===== src/rtl/uart_pkg.sv =====
// Shared UART constants, state encoding and parity helper for the TX/RX pair.
package uart_pkg;

  localparam int unsigned UART_DATA_BITS   = 8;
  localparam logic        UART_START_BIT   = 1'b0;
  localparam logic        UART_STOP_BIT    = 1'b1;
  localparam logic        UART_PARITY_EVEN = 1'b1;

  typedef enum logic [2:0] {
    IDLE,
    START,
    DATA,
    PARITY,
    STOP,
    WAIT_IDLE
  } uart_state_t;

  // Parity bit the sender is expected to place after the data bits.
  function automatic logic calc_parity(input logic [UART_DATA_BITS-1:0] data);
    return (^data) ^ ~UART_PARITY_EVEN;
  endfunction

endpackage


===== src/rtl/uart_sipo.sv =====
// Serial-in parallel-out shifter; bits arrive LSB first and enter at the MSB end.
module uart_sipo
  import uart_pkg::*;
(
  input  logic                      clk,
  input  logic                      reset,
  input  logic                      shift,
  input  logic                      bit_in,
  output logic [UART_DATA_BITS-1:0] data
);

  // Shift one serial bit in per strobe.
  always_ff @(posedge clk or negedge reset) begin
    if (!reset) begin
      data <= '0;
    end else if (shift) begin
      data <= {bit_in, data[UART_DATA_BITS-1:1]};
    end
  end

endmodule


===== src/rtl/uart_receiver.sv =====
// UART receiver: start, 8 data bits LSB first, even parity, stop; flags parity/framing errors.
module uart_receiver
  import uart_pkg::*;
#(
  parameter int unsigned CLKS_PER_BIT = 1
) (
  input  logic                      clk,
  input  logic                      reset,
  input  logic                      rx_in,
  output logic [UART_DATA_BITS-1:0] data_out,
  output logic                      rx_valid,
  output logic                      parity_err,
  output logic                      frame_err,
  output logic                      rx_busy
);

  localparam int unsigned CNT_W     = (CLKS_PER_BIT > 1) ? $clog2(CLKS_PER_BIT) : 1;
  localparam int unsigned HALF      = (CLKS_PER_BIT - 1) / 2;
  localparam logic [CNT_W-1:0] CNT_LAST  = CNT_W'(CLKS_PER_BIT - 1);
  localparam logic [CNT_W-1:0] HALF_LAST = CNT_W'((HALF > 0) ? HALF - 1 : 0);
  localparam logic [2:0]       BIT_LAST  = 3'(UART_DATA_BITS - 1);

  uart_state_t                state;
  logic [CNT_W-1:0]           cnt;
  logic [2:0]                 bit_cnt;
  logic                       par_err_r;
  logic [UART_DATA_BITS-1:0]  sipo_data;
  logic                       tick_c;
  logic                       shift_c;

  // Sample point: the bit-interval counter is about to wrap.
  assign tick_c  = (cnt == CNT_LAST);
  assign shift_c = (state == DATA) && tick_c;

  uart_sipo u_sipo (
    .clk    (clk),
    .reset  (reset),
    .shift  (shift_c),
    .bit_in (rx_in),
    .data   (sipo_data)
  );

  // Frame sequencing with registered outputs.
  always_ff @(posedge clk or negedge reset) begin
    if (!reset) begin
      state      <= IDLE;
      cnt        <= '0;
      bit_cnt    <= '0;
      par_err_r  <= 1'b0;
      data_out   <= '0;
      rx_valid   <= 1'b0;
      parity_err <= 1'b0;
      frame_err  <= 1'b0;
      rx_busy    <= 1'b0;
    end else begin
      rx_valid <= 1'b0;
      case (state)
        IDLE: begin
          cnt     <= '0;
          bit_cnt <= '0;
          if (rx_in == UART_START_BIT) begin
            rx_busy <= 1'b1;
            // With no half-bit offset the detection edge is already mid-bit.
            state   <= (HALF == 0) ? DATA : START;
          end
        end
        START: begin
          if (cnt == HALF_LAST) begin
            cnt <= '0;
            if (rx_in == UART_START_BIT) begin
              state <= DATA;
            end else begin
              state   <= IDLE;
              rx_busy <= 1'b0;
            end
          end else begin
            cnt <= cnt + CNT_W'(1);
          end
        end
        DATA: begin
          if (tick_c) begin
            cnt     <= '0;
            bit_cnt <= bit_cnt + 3'd1;
            if (bit_cnt == BIT_LAST) begin
              state <= PARITY;
            end
          end else begin
            cnt <= cnt + CNT_W'(1);
          end
        end
        PARITY: begin
          if (tick_c) begin
            cnt       <= '0;
            par_err_r <= rx_in ^ calc_parity(sipo_data);
            state     <= STOP;
          end else begin
            cnt <= cnt + CNT_W'(1);
          end
        end
        STOP: begin
          if (tick_c) begin
            cnt        <= '0;
            data_out   <= sipo_data;
            parity_err <= par_err_r;
            frame_err  <= (rx_in != UART_STOP_BIT);
            rx_valid   <= 1'b1;
            if (rx_in == UART_STOP_BIT) begin
              state   <= IDLE;
              rx_busy <= 1'b0;
            end else begin
              state <= WAIT_IDLE;
            end
          end else begin
            cnt <= cnt + CNT_W'(1);
          end
        end
        WAIT_IDLE: begin
          // Hold off until the line returns high so a break is not read as start bits.
          cnt <= '0;
          if (rx_in == UART_STOP_BIT) begin
            state   <= IDLE;
            rx_busy <= 1'b0;
          end
        end
        default: begin
          state   <= IDLE;
          rx_busy <= 1'b0;
        end
      endcase
    end
  end

endmodule


===== config.mk =====
export PLATFORM = ihp-sg13g2
export DESIGN_NAME = uart_receiver
export DESIGN_NICKNAME = d
export VERILOG_FILES = /design/src/rtl/uart_pkg.sv /design/src/rtl/uart_sipo.sv /design/src/rtl/uart_receiver.sv
export SDC_FILE = /design/constraint.sdc
export NUM_CORES = 1
export LEC_CHECK = 0
export BUFFER_PORTS_ARGS = -buffer_cell sg13g2_buf_2
export CAP_MARGIN = 10
export CORE_AREA = 25 25 91 94
export DETAILED_ROUTE_END_ITERATION = 12
export DIE_AREA = 0 0 116 119
export PLACE_DENSITY = 0.73
export SYNTH_ARGS = -nofsm -noshare
export SYNTH_HDL_FRONTEND = slang
export SYNTH_SLANG_ARGS = --single-unit

===== constraint.sdc =====
create_clock -name clk -period 0.9 [get_ports clk]
set_input_delay 0.045 -clock clk [delete_from_list [all_inputs] [get_ports clk]]
set_output_delay 0.045 -clock clk [all_outputs]
set_load 0.005 [all_outputs]

======== Word-level counts from Yosys, hierarchy flattened ========
Cells that the tools add are included.
operators by class
  add/sub/neg operators ................... 2
  $mul .................................... 0
  div/mod/pow operators ................... 0
  magnitude comparators ................... 0
  equality and inequality tests ........... 14
  shift-type cells ........................ 0
  multiplexer cells ....................... 20
  bitwise gates (word level) .............. 4
  reductions and logical operators ........ 15
operators by type and width
  operator               number
  $mux W3                9
  $pmux W3 S6            1
  $ne A2 B2 Y1 const B   7
  $eq A3 B3 Y1 const B   3
  $reduce_xor A8 Y1      1
  $reduce_and A7 Y1      1
  $eq A3 B2 Y1 const B   2
  $mux W1                6
  $pmux W3 S2            1
  $reduce_and A2 Y1      3
  $reduce_or A2 Y1       3
  $pmux W1 S4            1
  $reduce_or A4 Y1       1
  $add A3 B1 Y3 const B  1
  $eq A3 B1 Y1 const B   1
  $logic_not A3 Y1       1
  $not A1 Y1             3
  $reduce_and A3 Y1      1
  $reduce_bool A3 Y1     1
  $reduce_or A3 Y1       1
  $mux W2                1
  $ne A2 B1 Y1 const B   1
  $pmux W1 S2            1
  $reduce_bool A2 Y1     1
  other kinds (3)        3
word-level totals
  register bits after elaboration ......... 28
  latch bits .............................. 0
  memory bits (writable) .................. 0
  ROM bits ................................ 0
  input port bits ......................... 3
  output and inout bits ................... 12
  logic and storage cells ................. 65
  memories ................................ 0

======== Depth between registers and ports, before layout ========
Gate-level depths: netlist of run 1.
  depth after elaboration ................. 4
  mapped depth ............................ 5
  gate-level depth less buffers ........... 5

======== Modules after synthesis ========
A second synthesis of run 1 with hierarchy kept.
unflattened totals
  cells, all modules ...................... 89
  area, all modules ....................... 2110.1 um^2
by module, submodules not included
  module         times used  cells each  area an instance (um^2)
  uart_receiver  1           72          1527.7
  uart_sipo      1           17          582.4

======== Least setup slack after synthesis of run 1 ========
OpenSTA, ideal clock, no wires.
  path kind ............................... flip-flop to flip-flop
  start point ............................. reg state[1]
  end point ............................... reg u_sipo.data[5]
  setup time .............................. 0.123 ns
  arrival time ............................ 0.732 ns
  setup slack ............................. 0.045 ns
  cell stages (with the launch flop) ...... 5
  buffers on the path ..................... 1
  clock period less this slack ............ 0.855 ns
  path through ............................ dfrbpq_1 > inv_1 > nor3_1 > buf_2 > mux2_2
on the way
  cells in the longest elaborated chain, start to end .. 2
ends and longest elaborated chain
  what                      line                 source
  start: declaration        uart_receiver.sv:23  uart_state_t state;
  start signal: assignment  uart_receiver.sv:64  state <= (HALF == 0) ? DATA : START;
  $eq A3 B2 Y1              uart_receiver.sv:33  assign shift_c = (state == DATA) && tick_c;
  $logic_and A1 B1 Y1       uart_receiver.sv:33
  end signal: assignment    uart_sipo.sv:17      data <= {bit_in, data[UART_DATA_BITS-1:1]};
  end: declaration          uart_sipo.sv:9       output logic [UART_DATA_BITS-1:0] data
No other way between the ends.
A chain may end at the register's enable or synchronous reset.

======== Final worst setup path of run 1 ========
Same ends and word-level chain as after synthesis.

==> results of run 1 <==
[registers in the layout (all words and copies together), names as in the netlist]
signal,cells
rx_valid,1
rx_busy,1
state,3
data_out,8
parity_err,1
u_sipo.data,8
bit_cnt,3
frame_err,1
par_err_r,1
[power by group]
| group | internal, mW | switching, mW | total, mW |
|---|---|---|---|
| logic | 0.695 | 0.457 | 1.15 |
| registers | 2.27 | 0.239 | 2.51 |
| clock network | 0.115 | 0.235 | 0.350 |
[worst register-to-register path, stage delays in order (launching register included)]
cell and delay, ps:
dfrbpq_1 200, inv_1 50, nor3_1 160, buf_4 180, mux2_2 190
[cell usage after synthesis]
cell type,n,share of area (%)
xnor2_1,8,5.6
mux2_2,3,2.9
nand2_1,8,2.8
dfrbpq_1,27,64
mux2_1,15,13
buf_4,1,0.70
a22oi_1,1,0.52
a21oi_1,2,0.87
nor2_1,4,1.4
nor3_2,1,0.79
nand3_1,1,0.44
buf_2,1,0.44
nor3_1,3,1.3
inv_1,5,1.3
a21o_1,1,0.61
nand2b_1,2,0.87
o21ai_1,5,2.2
nand4_1,1,0.52
[final timing paths]
kind	start	endpoint	slack (ps)	depth (start not counted)
min in group asynchronous	reset	rx_busy	80	1
hold reg to reg	par_err_r	par_err_r	300	2
max in group asynchronous	reset	u_sipo.data[4]	520	2
hold / removal	rx_in	u_sipo.data[7]	50	2
setup reg to reg	state[1]	u_sipo.data[5]	20	4
setup / recovery	state[1]	u_sipo.data[5]	20	4
[routing by layer]
metal	track usage, %	share of wire, %	wire [µm]
Metal2	8.461	53	1652
Metal5	0	0	0
Metal4	0	0.064	2
Metal3	5.488	47	1453
[kinds of logic after synthesis]
kind of cell / after synthesis
flip-flops: 27
XOR/XNOR: 8
multiplexers: 18
AND/OR/NAND/NOR: 20
AO/OA/AOI/OAI: 9
buffers and inverters: 7
[metrics by stage]
stage          hold slack [ps]  std cells  total power, mW
5_1_grt                  17.47        118            4.247
6_report                 48.52        118            4.009
3_3_place_gp             269.4        110            3.608
3_5_place_dp             269.6        110            3.671
4_1_cts                  48.02        116            4.020
2_1_floorplan            142.0         89            3.281
[area by class of cell]
type / count / area, µm²
inverters: 5 / 29.03
repair buffers: 25 / 235.9
flip-flops and latches: 27 / 1330
clock buffers: 5 / 45.36
clock inverters: 1 / 5.443
multi-input cells: 55 / 707.6
fillers: 229 / 1842
[timing repair]
| item | CTS | global route |
|---|---|---|
| gates cloned | 0 | 0 |
| gates resized for setup | 5 | 4 |
| setup buffers | 0 | 2 |
| hold endpoints to repair | 0 | 0 |
| pin swaps | 0 | 2 |
| hold buffers | 0 | 0 |
| endpoints found under the setup margin | 9 | 11 |
[cell usage in the layout (no fill, tap or decap)]
| cell | n |
|---|---|
| dfrbpq_1 | 23 |
| buf_2 | 22 |
| mux2_1 | 15 |
| xnor2_1 | 8 |
| nand2_1 | 7 |
| buf_1 | 6 |
| inv_1 | 5 |
| o21ai_1 | 5 |
| nor2_1 | 4 |
| dfrbpq_2 | 4 |
| nor3_1 | 3 |
| mux2_2 | 3 |
| a21oi_1 | 2 |
| nand2b_1 | 2 |
| inv_2 | 1 |
| nor3_2 | 1 |
| nand2_2 | 1 |
| a21o_1 | 1 |
| nand4_1 | 1 |
| nand3_1 | 1 |
| a22oi_1 | 1 |
| buf_4 | 1 |
| buf_8 | 1 |
==> results_dict.tcl, run 1 <==
set metrics [dict create \
    start_util_pct 49.52 \
    root_buffer "buf_2" \
    tapCellCount 0 \
    synthCells 89 \
    wl_um 3108 \
    cts.path.max_buffers 2 \
    synth-seq-area-share_pct 63.67 \
    dp_hpwl_um 2334 \
    final_area_um2 2353 \
    route.detailed.wl_per_inst_um 26.34 \
    cts-buffers-inserted 5 \
    synthMuxAreaShare_pct 15.98 \
    cap_violations 0 \
    drc 0 \
    routed_via_density 6.076 \
    timing.critical_path.buf_inv 2 \
    synth_cell_types 18 \
    rows 17 \
    areaGrowthSynthToFinish_pct 13.28 \
    synth.avg_cell_area_um2 23.34 \
    syn_area_um2 2077 \
    slew_headroom_pct 91.33 \
    critPathSlowestCell "dfrbpq_1" \
    yosysWarnings 1 \
    setup_viol 0 \
    grt_use_total_pct 3.394 \
    fmax_ghz 1.131 \
    antenna_found_initial 0 \
    critical_path_class "flop to flop" \
    vdd_ir_drop_max_v 0.009875 \
    drv_slew 0 \
    dpl_cell_area_um2 2259 \
    post-route-period-util_pct 98.25 \
    cp_top_family "buffers and inverters" \
    h-tree-depth 2 \
    clock_skew_ps 5.985 \
    grt_max_degree 9 \
    fin_util_pct 56.10 \
    drtIter0Drc 43 \
    grt_pass1_wl_um 5076 \
    crit_required_ps 990 \
    fin_crit_ps 884.2 \
    rsz0062_at_grt "yes" \
    synth-xor-area-share_pct 5.590 \
    startpoint_type "flop" \
    hold_violations 0 \
    post-place-ws_ps -1.630 \
    arrival_ps 980 \
    drv_fanout 0 \
    crit_chain "inv_1 -> nor3_1 -> buf_4 -> mux2_2" \
    hp-class "input port to flop" \
    fin_setup_tns_ps 0 \
    synthSimpleGateAreaFrac_pct 8.122 \
    place_congestion 0.4510 \
    final_nets 122 \
    power.density_nw_per_um2 1704 \
    fp.dieW_um 116 \
    synth_comb_area_leader "multiplexers" \
    grt_pass1_vias 788 \
    fin_ws_ps 15.79 \
    vias 717 \
    clock-sinks 27 \
    io_pins 15 \
    status "finished clean" \
    slowest_delay_ps 200 \
    synth_nets 92 \
    worst_slew_pin_slew_ps 217.3 \
    numPortBuffers 14 \
    core_um2 4195 \
    path_clk_slew_ps 80 \
    insertion_delay_ps 210 \
    diodes 0 \
    synth-compound-area-share_pct 4.190 \
    ys_ff_latch 27 \
    grt_overflow 0 \
    crit_path_max_fanout 8 \
    cts_tree "done" \
    cp-end-kind "flop" \
    first_pass_iters 4 \
    ant_nets 0 \
    dieArea_um2 13800 \
    die_h_um 119 \
    drive_above_1_share_pct 28.81 \
    p_leak_nw 128.3 \
]
Note: power is estimated with default switching activity, not from simulation.
==> inputs of run 2 (changes only) <==
--- a/config.mk
+++ b/config.mk
@@ -7,10 +7,10 @@
 export LEC_CHECK = 0
 export BUFFER_PORTS_ARGS = -buffer_cell sg13g2_buf_2
 export CAP_MARGIN = 10
-export CORE_AREA = 25 25 91 94
+export CORE_AREA = 25 25 88 91
 export DETAILED_ROUTE_END_ITERATION = 12
-export DIE_AREA = 0 0 116 119
-export PLACE_DENSITY = 0.73
+export DIE_AREA = 0 0 113 116
+export PLACE_DENSITY = 0.76
 export SYNTH_ARGS = -nofsm -noshare
 export SYNTH_HDL_FRONTEND = slang
 export SYNTH_SLANG_ARGS = --single-unit
==> constraint.sdc (replaced) <==
create_clock -name clk -period 1 [get_ports clk]
set_input_delay 0.05 -clock clk [delete_from_list [all_inputs] [get_ports clk]]
set_output_delay 0.05 -clock clk [all_outputs]
set_load 0.005 [all_outputs]
==> results_dict.tcl, run 2 (synthesized netlist as in run 1, its figures left out) <==
set metrics [dict create \
    reg_top3 "data_out (8), u_sipo.data (8)" \
    final_cells 118 \
    io_pins 15 \
    mostFrequentLayoutCells "dfrbpq_1, buf_2, mux2_1" \
    vdd_ir_drop_max_v 0.007885 \
    status "finished clean" \
    cp-end-kind "flop" \
    total_power_mw 3.526 \
    nFillCells 201 \
    cts.path.max_buffers 2 \
    grt_pass1_vias 691 \
    p_leak_nw 119.4 \
    r2r_end "u_sipo.data[6]" \
    fmax_ghz 1.095 \
    dr_wl_metal4_um 1 \
    start_util_pct 51.81 \
    antenna_found_initial 0 \
    setup_viol 0 \
    fin_setup_tns_ps 0 \
    whs_ps 62.27 \
    core_um2 4010 \
    routed-wl-metal3_um 1230 \
    routed_via_density 5.669 \
    hp-class "input port to flop" \
    die_h_um 116 \
    critical_path_class "flop to flop" \
    cts_tree "done" \
    startpoint "state[1]" \
    fin_util_pct 58.05 \
    first_pass_iters 4 \
    ant_nets 0 \
    rows 17 \
    drc 0 \
    grt_max_degree 9 \
    multi_input_area_um2 704.0 \
    fin_ws_ps 86.69 \
    slew_headroom_pct 91.32 \
    dpl_cell_area_um2 2259 \
    dpl.cell_count 111 \
    drv_fanout 0 \
    vias 669 \
    hold_violations 0 \
    insertion_delay_ps 200 \
    postCtsSetupRepairBufs 0 \
    r2r_cells 4 \
    final_area_um2 2328 \
    post-route-period-util_pct 91.33 \
    drv_slew 0 \
    layout_commonest_cell "dfrbpq_1" \
    clock-sinks 27 \
    h-tree-depth 2 \
    dieArea_um2 13110 \
    cts-buffers-inserted 5 \
    fin_crit_ps 913.3 \
    rsz0062_at_grt "no" \
    worst_slew_pin_slew_ps 217.7 \
    crit_path_max_fanout 8 \
    power.density_nw_per_um2 1515 \
    path_clk_slew_ps 70 \
    root_buffer "buf_2" \
    clock_skew_ps 6.678 \
    grt_pass1_wl_um 4514 \
    route.detailed.wl_per_inst_um 24.05 \
    rrSetupSlack_ps 90 \
    cp-endpoint "u_sipo.data[6]" \
    drtIter0Drc 33 \
    numPortBuffers 14 \
    areaGrowthSynthToFinish_pct 12.05 \
    grt_use_total_pct 3.264 \
    final_nets 122 \
    diodes 0 \
    grt_overflow 0 \
    arrival_ps 1010 \
    wirelength_metal2_um 1605 \
    timing.rr.start "state[1]" \
    startpoint_type "flop" \
    post-place-ws_ps 95.15 \
    crit_required_ps 1100 \
    cap_violations 0 \
    fp.dieW_um 113 \
    dp_hpwl_um 2209 \
    final-seq-area_um2 1325 \
    place_congestion 0.4922 \
    drive_above_1_share_pct 22.88 \
    wl_um 2838 \
    tapCellCount 0 \
    holdPathStages 2 \
]
==> run 2: changes by cell type in the layout (fill, tap and decap cells not counted), sizes merged <==
cell / before / now
dlygate4sd3: 0 / 1
buf: 30 / 29
==> run 2: area by class of cell <==
class	instances	share of cell area, %
Sequential cell	27	56.90
Multi-Input combinational cell	55	30.24
Clock buffer	5	1.949
Timing Repair Buffer	25	9.509
Clock inverter	1	0.2338
Inverter	5	1.169
==> run 2: what timing repair did <==
action / CTS / global route
gates resized for setup: 0 / 1
hold buffers: 0 / 1
hold endpoints to repair: 0 / 2
endpoints found under the setup margin: 0 / 1
==> run 2: how the worst min path moves through the flow <==
stage / startpoint / endpoint / slack, ps
after floorplan: reset / bit_cnt[0] / 150
after global placement: reset / state[1] / 240
after detailed placement: reset / bit_cnt[0] / 240
after CTS: reset / bit_cnt[0] / 10
after global routing: rx_in / u_sipo.data[7] / 40
final: rx_in / u_sipo.data[7] / 60
==> run 2: worst max-delay path, cell delays in order, from the launching register on <==
cell	delay, ps
dfrbpq_1	220
inv_1	70
nor3_1	150
buf_2	180
mux2_2	200
==> run 2: layer usage <==
| metal | GRT usage (%) | part of all wire (%) | vias to the layer above |
|---|---|---|---|
| Metal5 | 0 | 0 | - |
| Metal4 | 0 | 0.035 | 0 |
| Metal3 | 4.871 | 43 | 2 |
| Metal2 | 8.544 | 57 | 286 |
| Metal1 | - | - | 381 |
==> run 2: power breakdown <==
group          internal (mW)  total (mW)  switching [mW]
clock                  0.104       0.312           0.209
sequential              2.03        2.24           0.208
combinational          0.596       0.973           0.377
